[config.mk]
export PLATFORM = asap7
export DESIGN_NAME = uart_response_framer
export DESIGN_NICKNAME = d
export VERILOG_FILES = /design/src/rtl/uart_proto_pkg.sv /design/src/rtl/uart_frame_const_rom.sv /design/src/rtl/uart_response_framer.sv
export SDC_FILE = /design/constraint.sdc
export NUM_CORES = 1
export LEC_CHECK = 0
export BUFFER_PORTS_ARGS = -buffer_cell BUFx2_ASAP7_75t_R
export CAP_MARGIN = 20
export CORE_UTILIZATION = 60
export CORNER = BC
export DETAILED_ROUTE_END_ITERATION = 8
export PLACE_DENSITY = 0.82
export SLEW_MARGIN = 10
export SYNTH_ARGS = -nofsm -noshare
export SYNTH_HDL_FRONTEND = slang
export SYNTH_SLANG_ARGS = --single-unit
[constraint.sdc]
# times in ps, capacitances in fF
create_clock -name clk -period 290 [get_ports clk]
set_input_delay 14.5 -clock clk [delete_from_list [all_inputs] [get_ports clk]]
set_output_delay 14.5 -clock clk [all_outputs]
set_load 2 [all_outputs]
[src/rtl/uart_proto_pkg.sv]
// Shared protocol definitions for the UART response framer: command codes,
// ASCII constants, frame geometry, FSM state encoding and the const-ROM
// entry format. The checksum field is present only with UART_RESP_CKSUM_EN.
package uart_proto_pkg;

  localparam logic [7:0] CMD_STATUS = 8'h10;
  localparam logic [7:0] CMD_READ   = 8'h11;
  localparam logic [7:0] CMD_WRITE  = 8'h20;
  localparam logic [7:0] CMD_ACK    = 8'h21;

  localparam logic [7:0] CH_LBRK  = 8'h5B;
  localparam logic [7:0] CH_RBRK  = 8'h5D;
  localparam logic [7:0] CH_COLON = 8'h3A;
  localparam logic [7:0] CH_SPACE = 8'h20;
  localparam logic [7:0] CH_NL    = 8'h0A;

  // "[CMD:hh] [LEN:hhhh] [" is always 21 bytes; the suffix depends on the build
  localparam int PRE_LEN = 21;
`ifdef UART_RESP_CKSUM_EN
  localparam int SUF_LEN = 13;
`else
  localparam int SUF_LEN = 2;
`endif
  localparam int FIXED_LEN = PRE_LEN + SUF_LEN;
  localparam int IDX_W     = 6;

  typedef enum logic [1:0] {
    ST_IDLE,
    ST_PREFIX,
    ST_PAYLOAD,
    ST_SUFFIX
  } state_e;

  // ROM slot kind: a literal character or a hex nibble taken from frame state
  typedef enum logic [3:0] {
    SL_LIT,
    SL_CMD_HI,
    SL_CMD_LO,
    SL_LEN_3,
    SL_LEN_2,
    SL_LEN_1,
    SL_LEN_0,
    SL_CK_HI,
    SL_CK_LO
  } slot_e;

  typedef struct packed {
    slot_e      slot;
    logic [7:0] ch;
  } rom_ent_t;

  // Uppercase ASCII hex digit
  function automatic logic [7:0] hex_ascii(input logic [3:0] n);
    return (n < 4'd10) ? (8'h30 + {4'h0, n}) : (8'h37 + {4'h0, n});
  endfunction

endpackage

[src/rtl/uart_frame_const_rom.sv]
// Fixed PREFIX (indices 0..20) and SUFFIX (21..) characters of a response
// frame, with hex-digit positions flagged by slot kind. The checksum field of
// the suffix exists only with UART_RESP_CKSUM_EN.
module uart_frame_const_rom
  import uart_proto_pkg::*;
(
  input  logic [IDX_W-1:0] idx,
  output rom_ent_t         ent
);

  // Index decode into literal char or hex slot
  always_comb begin
    ent = '{slot: SL_LIT, ch: 8'h00};
    case (idx)
      6'd0:  ent.ch = CH_LBRK;
      6'd1:  ent.ch = "C";
      6'd2:  ent.ch = "M";
      6'd3:  ent.ch = "D";
      6'd4:  ent.ch = CH_COLON;
      6'd5:  ent.slot = SL_CMD_HI;
      6'd6:  ent.slot = SL_CMD_LO;
      6'd7:  ent.ch = CH_RBRK;
      6'd8:  ent.ch = CH_SPACE;
      6'd9:  ent.ch = CH_LBRK;
      6'd10: ent.ch = "L";
      6'd11: ent.ch = "E";
      6'd12: ent.ch = "N";
      6'd13: ent.ch = CH_COLON;
      6'd14: ent.slot = SL_LEN_3;
      6'd15: ent.slot = SL_LEN_2;
      6'd16: ent.slot = SL_LEN_1;
      6'd17: ent.slot = SL_LEN_0;
      6'd18: ent.ch = CH_RBRK;
      6'd19: ent.ch = CH_SPACE;
      6'd20: ent.ch = CH_LBRK;
      6'd21: ent.ch = CH_RBRK;
`ifdef UART_RESP_CKSUM_EN
      6'd22: ent.ch = CH_SPACE;
      6'd23: ent.ch = CH_LBRK;
      6'd24: ent.ch = "C";
      6'd25: ent.ch = "K";
      6'd26: ent.ch = "S";
      6'd27: ent.ch = "U";
      6'd28: ent.ch = "M";
      6'd29: ent.ch = CH_COLON;
      6'd30: ent.slot = SL_CK_HI;
      6'd31: ent.slot = SL_CK_LO;
      6'd32: ent.ch = CH_RBRK;
      6'd33: ent.ch = CH_NL;
`else
      6'd22: ent.ch = CH_NL;
`endif
      default: ;
    endcase
  end

endmodule

[src/rtl/uart_response_framer.sv]
// Streams an ASCII response frame "[CMD:hh] [LEN:hhhh] [<payload>]..." to a
// UART byte sink through a single registered output slot (1 byte/cycle when
// the sink is always ready). Define UART_RESP_CKSUM_EN to append the
// " [CKSUM:hh]" field; otherwise the frame ends with "]\n".
module uart_response_framer
  import uart_proto_pkg::*;
#(
  parameter int MAX_LEN = 128
) (
  input  logic        clk,
  input  logic        rst_n,
  input  logic [7:0]  req_cmd,
  input  logic [15:0] req_len,
  input  logic        req_valid,
  output logic        req_ready,
  input  logic [7:0]  pl_data,
  input  logic        pl_valid,
  output logic        pl_ready,
  output logic [7:0]  uart_tx_data,
  output logic        uart_tx_valid,
  input  logic        uart_tx_ready,
  output logic        busy,
  output logic        frame_done,
  output logic        err_len
);

  localparam logic [IDX_W-1:0] PRE_LAST  = IDX_W'(PRE_LEN - 1);
  localparam logic [IDX_W-1:0] FRAME_END = IDX_W'(FIXED_LEN);

  state_e           state_q, state_d;
  logic [IDX_W-1:0] pos_q, pos_d;
  logic [15:0]      cnt_q, cnt_d;
  logic [7:0]       cmd_q, cmd_d;
  logic [15:0]      len_q, len_d;
  logic [7:0]       tx_data_q, tx_data_d;
  logic             tx_valid_q, tx_valid_d;
  logic             err_q, err_d;
  logic             init_q;
`ifdef UART_RESP_CKSUM_EN
  logic [7:0]       cksum_q, cksum_d;
`endif

  rom_ent_t   rom_ent;
  logic [7:0] rom_char;
  logic       load;
  logic       accept;
  logic       len_bad;

  uart_frame_const_rom u_rom (
    .idx (pos_q),
    .ent (rom_ent)
  );

  // Output slot can take a new byte when empty or draining this cycle
  assign load    = !tx_valid_q || uart_tx_ready;
  assign accept  = req_valid && req_ready;
  assign len_bad = 32'(req_len) > 32'(MAX_LEN);

  // Resolve hex slots of the fixed text against the captured request
  always_comb begin
    rom_char = rom_ent.ch;
    case (rom_ent.slot)
      SL_CMD_HI: rom_char = hex_ascii(cmd_q[7:4]);
      SL_CMD_LO: rom_char = hex_ascii(cmd_q[3:0]);
      SL_LEN_3:  rom_char = hex_ascii(len_q[15:12]);
      SL_LEN_2:  rom_char = hex_ascii(len_q[11:8]);
      SL_LEN_1:  rom_char = hex_ascii(len_q[7:4]);
      SL_LEN_0:  rom_char = hex_ascii(len_q[3:0]);
`ifdef UART_RESP_CKSUM_EN
      SL_CK_HI:  rom_char = hex_ascii(cksum_q[7:4]);
      SL_CK_LO:  rom_char = hex_ascii(cksum_q[3:0]);
`endif
      default: ;
    endcase
  end

  // State and datapath registers
  always_ff @(posedge clk or negedge rst_n) begin
    if (!rst_n) begin
      state_q    <= ST_IDLE;
      pos_q      <= '0;
      cnt_q      <= '0;
      cmd_q      <= '0;
      len_q      <= '0;
      tx_data_q  <= '0;
      tx_valid_q <= 1'b0;
      err_q      <= 1'b0;
      init_q     <= 1'b0;
`ifdef UART_RESP_CKSUM_EN
      cksum_q    <= '0;
`endif
    end else begin
      state_q    <= state_d;
      pos_q      <= pos_d;
      cnt_q      <= cnt_d;
      cmd_q      <= cmd_d;
      len_q      <= len_d;
      tx_data_q  <= tx_data_d;
      tx_valid_q <= tx_valid_d;
      err_q      <= err_d;
      init_q     <= 1'b1;
`ifdef UART_RESP_CKSUM_EN
      cksum_q    <= cksum_d;
`endif
    end
  end

  // Next state, output-slot loading and checksum accumulation
  always_comb begin
    state_d    = state_q;
    pos_d      = pos_q;
    cnt_d      = cnt_q;
    cmd_d      = cmd_q;
    len_d      = len_q;
    tx_data_d  = tx_data_q;
    tx_valid_d = load ? 1'b0 : tx_valid_q;
    err_d      = 1'b0;
`ifdef UART_RESP_CKSUM_EN
    cksum_d    = cksum_q;
`endif
    case (state_q)
      ST_IDLE: begin
        if (accept) begin
          if (len_bad) begin
            err_d = 1'b1;
          end else begin
            // ROM entry 0 is the literal "[", so it needs no captured state
            cmd_d      = req_cmd;
            len_d      = req_len;
            cnt_d      = '0;
            tx_data_d  = rom_char;
            tx_valid_d = 1'b1;
            pos_d      = IDX_W'(1);
            state_d    = ST_PREFIX;
`ifdef UART_RESP_CKSUM_EN
            cksum_d    = req_cmd + req_len[7:0] + req_len[15:8];
`endif
          end
        end
      end
      ST_PREFIX: begin
        if (load) begin
          tx_data_d  = rom_char;
          tx_valid_d = 1'b1;
          pos_d      = pos_q + IDX_W'(1);
          if (pos_q == PRE_LAST)
            state_d = (len_q == 16'd0) ? ST_SUFFIX : ST_PAYLOAD;
        end
      end
      ST_PAYLOAD: begin
        if (pl_valid && pl_ready) begin
          tx_data_d  = pl_data;
          tx_valid_d = 1'b1;
          cnt_d      = cnt_q + 16'd1;
`ifdef UART_RESP_CKSUM_EN
          cksum_d    = cksum_q + pl_data;
`endif
          if (cnt_q + 16'd1 == len_q) state_d = ST_SUFFIX;
        end
      end
      ST_SUFFIX: begin
        if (pos_q != FRAME_END) begin
          if (load) begin
            tx_data_d  = rom_char;
            tx_valid_d = 1'b1;
            pos_d      = pos_q + IDX_W'(1);
          end
        end else if (frame_done) begin
          state_d = ST_IDLE;
          pos_d   = '0;
        end
      end
      default: state_d = ST_IDLE;
    endcase
  end

  // Handshake and status outputs
  always_comb begin
    req_ready  = init_q && (state_q == ST_IDLE);
    busy       = (state_q != ST_IDLE);
    pl_ready   = (state_q == ST_PAYLOAD) && load;
    frame_done = (state_q == ST_SUFFIX) && (pos_q == FRAME_END) &&
                 tx_valid_q && uart_tx_ready;
  end

  assign uart_tx_data  = tx_data_q;
  assign uart_tx_valid = tx_valid_q;
  assign err_len       = err_q;

endmodule

==> run metrics, run 1 <==
critical path type flip-flop to flip-flop; CP max FO 7; WHS 2.659 ps; number of buffers created by CTS 9; cell mode on critical path OR4x1; DP HPWL 1056 um; Core Rows 38; Internal 741.8 uW; top cell type's share of synthesized area 34.51%; Seq. cell area 22.37 um^2; final std cells w/o fill 741; Comb power frac 51.6%; gr ovfl total 0; Max Cap Violations 0; slew margin rel. 29.75%; Finished Core Util 72.77%; Sw Share 40.97%; Flop pwr share 32.4%; PD cells 16320 nW/um^2; die height 12.39 um; first-pass GRT wire length 2272 um; fillers 553; Num Clock Sinks 59; Switch Pwr 515.0 uW; ys flop type DFFASRHQNx1; Antenna Violating Nets Remaining 0; Syn Inst Count 509; synth warn 1; CTS Buffer Depth 2; Arr. time, crit path 300 ps; Distinct cells, synth 38; P_leak 0.04458 uW; initial core utilization 61.24%; gp weighted congestion 0.5920; fin crit share 92.16%; Worst-path clk slew 25 ps; multi-input logic area 37.19 um^2; Crit path largest cell delay 46 ps; DRC Markers 0; H-tree depth 3; Slew @ Worst Pin 224.8 ps; Die Area 153.6 um^2; Synth area leader DFFASRHQNx1; Slowest-stage cell, CP OR4x1; final setup TNS 0 ps; largest net degree at the start of global routing 60; layout cell share with drive strength beyond 1 37.59%; synthesized area 64.81 um^2; starting DRC count in detailed routing 119; Seq cells post-synth 59; RSZ-0062 raised after global routing false; WL final 1429 um; WL per Instance 1.928 um; crit-path cells OR4x1 > OR3x2 > OR4x1 > OR4x1 > AND4x1 > OR5x1 > AOI21x1; M2 Routed Length 456 um; Peak VDD IR 8747 uV; CTS Root Cell BUFx2; Hold Vio Cnt, Final 0; Seq/Total Area, Yosys 34.51%; Final min period 267.3 ps; Clk Latency, worst-skew pair 47 ps; Req. time, crit path 323 ps; Clk network pwr share 15.9%; Fmax 3741 MHz; diode count 0; ranking of synthesized cells by area DFFASRHQNx1, NAND2x1, AO21x1; port bufs 50; P&R area growth vs syn 18.83%; Ports 51; Hold Crit Class input port to flip-flop; drt first pass iters 4; final number of setup-violating endpoints 0; M4 wire length 177 um; CTS tree done; total number of vias 5512; Core Footprint 105.8 um^2; Avg Synthesized Cell Area 0.1273 um^2; Critical Path Sink Type flip-flop; DR WL M3 748 um; vias in the first global route 4815; max-slew violation count 0; clock tree skew after final layout 4.252 ps; gr usage total 11.47%; status finished clean; Final #Nets 698; Via density 7.439; startpoint types flip-flop; die width 12.39 um; Synth async-reset ratio 100.0%; DP Cell Count 683
==> critical path: cells and delay by family (launching register included) <==
kind,cells,cell delay (ps)
flip-flops,1,46
AND/OR/NAND/NOR,6,196
AO/OA/AOI/OAI,1,10
==> per-stage QoR <==
step | total power (uW) | area (um^2) | worst slack (ps)
after floorplan | 933.9 | 67.39 | 15.56
after global placement | 1036 | 72.55 | 34.02
after detailed placement | 1044 | 72.55 | 31.40
after CTS | 1251 | 76.87 | 25.98
after global routing | 1296 | 77.01 | 18.35
final | 1257 | 77.01 | 22.73
==> metal layers <==
metal / track usage (%) / vias to the layer above / part of all wire, %
M6: 0 / 0 / 0
M7: 0 / - / 0
M3: 25.11 / 474 / 52
M1: - / 2038 / -
M2: 25.26 / 2939 / 32
M5: 3.157 / 2 / 3.2
M4: 2.263 / 59 / 12
==> final timing paths <==
check                      startpoint  slack (ps)  cells after the start          to
max reg2reg                  cnt_q[3]          23                      7  state_q[0]
min reg2reg                 cnt_q[15]          46                      1   cnt_q[15]
max                          cnt_q[3]          23                      7  state_q[0]
min                          pl_valid           3                      3    cnt_q[8]
max in group asynchronous       rst_n         229                      2    cnt_q[9]
min in group asynchronous       rst_n           3                      2    pos_q[2]
==> registers in the layout (all words and copies together) (netlist names) <==
name           flops
len_q             16
cnt_q             16
init_q             1
cmd_q              8
uart_tx_data       8
uart_tx_valid      1
state_q            2
pos_q              6
err_len            1
==> what timing repair did <==
item | 4_1_cts | 5_1_grt
hold buffers | 41 | 2
endpoints found under the hold margin | 24 | 2
setup buffers | 0 | 0
gates resized for setup | 0 | 0
==> logic make-up after synthesis <==
family	count (synthesis)	share of synthesized area, %
AND/OR/NAND/NOR	202	29.11
buffers and inverters	91	8.031
AO/OA/AOI/OAI	128	21.35
other	1	0.06749
XOR/XNOR	28	6.929
flip-flops	59	34.51
==> cells in the final DEF, fill, tap and decap left out, types with 2 or more instances in the layout <==
master / synthesis / layout
BUFx2: 30 / 102
AND2x2: 27 / 27
OA22x2: 2 / 2
TIEHIx1: 1 / 60
AND3x1: 31 / 31
OR4x1: 24 / 24
INVx4: 0 / 3
INVx1: 57 / 57
AO221x1: 2 / 2
OAI21x1: 11 / 11
XOR2x2: 7 / 7
DFFASRHQNx1: 59 / 59
OA33x2: 4 / 4
OA21x2: 36 / 36
NOR2x1: 19 / 19
AND5x1: 8 / 8
XNOR2x2: 21 / 21
BUFx3: 1 / 23
AO22x1: 3 / 3
NAND2x1: 43 / 43
AO21x1: 42 / 42
AOI21x1: 9 / 9
OR3x4: 2 / 2
OR3x1: 20 / 20
AND4x1: 12 / 12
OR2x2: 5 / 5
AO32x1: 7 / 7
OR5x1: 6 / 6
OA222x2: 3 / 3
OA211x2: 6 / 6
==> Yosys cell counts (all sizes together) (7+ instances only) <==
library cell and n:
BUF 34, OAI21 11, NAND2 43, OR4 25
AOI21 9, AND4 13, NOR2 19, OA21 36
AO32 7, XOR2 7, AND2 27, AND5 8
INV 57, AO21 42, OR3 23, XNOR2 21
AND3 31, DFFASRHQN 59
==> power groups by stage <==
| stage | clock network [uW] | registers (uW) | logic (uW) |
|---|---|---|---|
| final | 200 | 408 | 649 |
| after floorplan | 0 | 388 | 546 |
| after global placement | 0 | 415 | 621 |
| after CTS | 202 | 408 | 642 |
| after global routing | 211 | 413 | 672 |
| after detailed placement | 0 | 416 | 627 |
==> cell type report <==
type / instances / share of cell area, %
multi-input cells: 358 / 48.30
repair buffers: 116 / 11.42
clock inverters: 5 / 0.5680
inverters: 57 / 3.237
tie cells: 60 / 3.408
clock buffers: 10 / 1.155
well taps: 76 / 2.878
flip-flops and latches: 59 / 29.04
Power figures use the tool's default switching activity.
==> run 2, diff against run 1 <==
Settings changed: CORE_ASPECT_RATIO set to 0.6, GPL_ROUTABILITY_DRIVEN set to 0, SLEW_MARGIN 10 to 20.
==> run 2 against run 1 <==
  * Combinational power hardly changed
  * First-iteration DRC count increased by 100%
  * Routed wire length grew 8.2%
  * Clock-buffer cell count grew 5
  * Via count increased by 0.93%
  * Critical path depth unchanged
  * Power is 6.8% higher
  * Die area increased by 0.90%
  * Worst hold slack got worse by 0.98 ps
  * Fmax increased by 2.4%
  * Largest cell class unchanged
==> run metrics, run 2 (same netlist as run 1, synthesis figures left out) <==
diode count 0 (unchanged); critical path type flip-flop to flip-flop; Max Cap Violations 0 (unchanged); DP HPWL 1116 um (+5.6%); Non-Filler Cell Area, Final 77.03 um^2 (about the same); Tot Pwr 1342 uW (+6.8%); CP max FO 7 (unchanged); internal reg-to-reg setup slack 29 ps (+6 ps); initial core utilization 62.05% (+0.81 points); largest registers cnt_q x16, len_q x16; Core Footprint 104.4 um^2 (-1.3%); final number of setup-violating endpoints 0 (unchanged); clock tree skew after final layout 3.078 ps (-1.173 ps); Die Area 154.9 um^2 (+0.90%); M2 Routed Length 580 um (+27%); port bufs 50 (unchanged); reg2reg start cnt_q[3]; Req. time, crit path 323 ps (about the same); Internal 839.7 uW (+13%); DR WL M3 696 um (-7.0%); commonest non-fill, non-tap cell in the layout BUFx2; Crit path largest cell delay 44 ps (-2 ps); crit path launch cnt_q[3]; depth of the most critical reg-to-reg path 7 (unchanged); total number of vias 5563 (+0.93%); path length in cells of the critical path 7 (unchanged); CTS tree done; Hold Crit Class input port to flip-flop; Switch Pwr 502.4 uW (-2.4%); Arr. time, crit path 294 ps (-6 ps); die width 15.42 um (+24%); P_leak 0.04535 uW (+1.7%); WHS 1.680 ps (-0.9789 ps); Via density 7.716 (+3.7%); status finished clean; Core Rows 29 (-24%); cell mode on critical path OR4x1; WL per Instance 2.144 um (+11%); Comb power frac 48.6% (-3.0 points); P&R area growth vs syn 18.85% (about the same); fin crit share 90.04% (-2.1 points); M4 wire length 244 um (+38%); hold buffers post-CTS 39 (-4.9%); layout cell share with drive strength beyond 1 37.41% (-0.19 points); slew margin rel. 35.47% (+5.7 points); fillers 509 (-8.0%); Slowest-stage cell, CP DFFASRHQNx1; WL final 1546 um (+8.2%); critical path buffer and inverter count 0 (unchanged); final setup TNS 0 ps (unchanged); number of buffers created by CTS 9 (unchanged); CTS resizes 0 (unchanged); worst setup margin 28.90 ps (+6.169 ps); setup slack at placement 34.17 ps (+2.777 ps); Setup crit end state_q[0]; Clk network pwr share 20.9% (+5.0 points); die height 10.05 um (-19%); Fmax 3830 MHz (+2.4%); Sw Share 37.43% (-3.5 points); Flop pwr share 30.5% (-1.9 points); Antenna Violating Nets Remaining 0 (unchanged); Num Clock Sinks 59 (unchanged); PD cells 17420 nW/um^2 (+6.8%); gr ovfl total 0 (unchanged); first-pass GRT wire length 2431 um (+7.0%); Clk Latency, worst-skew pair 46 ps (about the same); Setup Fix Bufs, Post-CTS 0 (unchanged); DRC Markers 0 (unchanged); largest net degree at the start of global routing 60 (unchanged); CP delay by family, top simple AND/OR/NAND/NOR gates; startpoint types flip-flop; Final min period 261.1 ps (-6.169 ps); Placed Area 72.20 um^2 (-0.48%); Final #Nets 696 (-0.29%); H-tree depth 3 (unchanged); Hold Vio Cnt, Final 0 (unchanged); commonest non-fill, non-tap cells in the layout BUFx2, TIEHIx1, DFFASRHQNx1; gr usage total 12.26% (+0.80 points); Ports 51 (unchanged); crit-path cells OR4x1 > OR3x2 > OR4x1 > OR4x1 > AND4x1 > OR5x1 > AOI21x1; Seq. cell area 22.37 um^2 (unchanged); vias in the first global route 4889 (+1.5%); max-slew violation count 0 (unchanged); Peak VDD IR 4223 uV (-52%); reg-to-reg endpoint state_q[0]; Slew @ Worst Pin 206.5 ps (-18.32 ps); CTS Root Cell BUFx4; Worst-path clk slew 15 ps (-11 ps); multi-input logic area 37.19 um^2 (unchanged); RSZ-0062 raised after global routing false; Critical Path Sink Type flip-flop; CTS Buffer Depth 2 (unchanged); starting DRC count in detailed routing 240 (+100%); drt first pass iters 4 (unchanged)
## run 2: cell types whose count changed in the layout (fill, tap and decap cells not counted), sizes merged
cell,previous run,this run
BUF,126,129
INV,62,57
## run 2: routing by layer
layer	vias to the layer above	part of all wire (%)	GRT usage, %
M1	2034	-	-
M2	2962	38	30.72
M3	528	45	22.56
M4	39	16	4.157
M5	0	1.6	2.393
M6	0	0	0
M7	-	0	0
## run 2: worst min path at each step
stage,startpoint,endpoint,slack [ps],cells after the start
2_1_floorplan,rst_n,cmd_q[0],-2,0
3_3_place_gp,req_valid,err_len,27,2
3_5_place_dp,req_valid,err_len,27,2
4_1_cts,pl_data[7],uart_tx_data[7],0.9,4
5_1_grt,req_valid,err_len,0.7,4
6_report,pl_data[7],uart_tx_data[7],2,4
## run 2: area by class of cell
class,count,share of cell area [%]
flip-flops and latches,59,29.04
tie cells,60,3.407
well taps,58,2.196
inverters,57,3.237
clock buffers,15,2.574
repair buffers,114,11.26
multi-input cells,358,48.29
## run 2: worst min-delay path, stage by stage
cell and delay (ps):
BUFx2 10, BUFx2 12, AND3x1 11, AO21x1 13
## run 2: power groups by stage
stage	Combinational [uW]	Sequential, uW	Clock [uW]
finish	652	410	280
global route	676	414	292
CTS	646	408	281
detailed placement	633	414	0
global placement	626	413	0
floorplan	546	388	0
## run 2: stage by stage
stage / utilization, % / instances
final: 73.75 / 721
after floorplan: - / 568
after detailed placement: 69.13 / 667
after global routing: 73.75 / 721
after CTS: 73.75 / 721
after global placement: 69.13 / 667
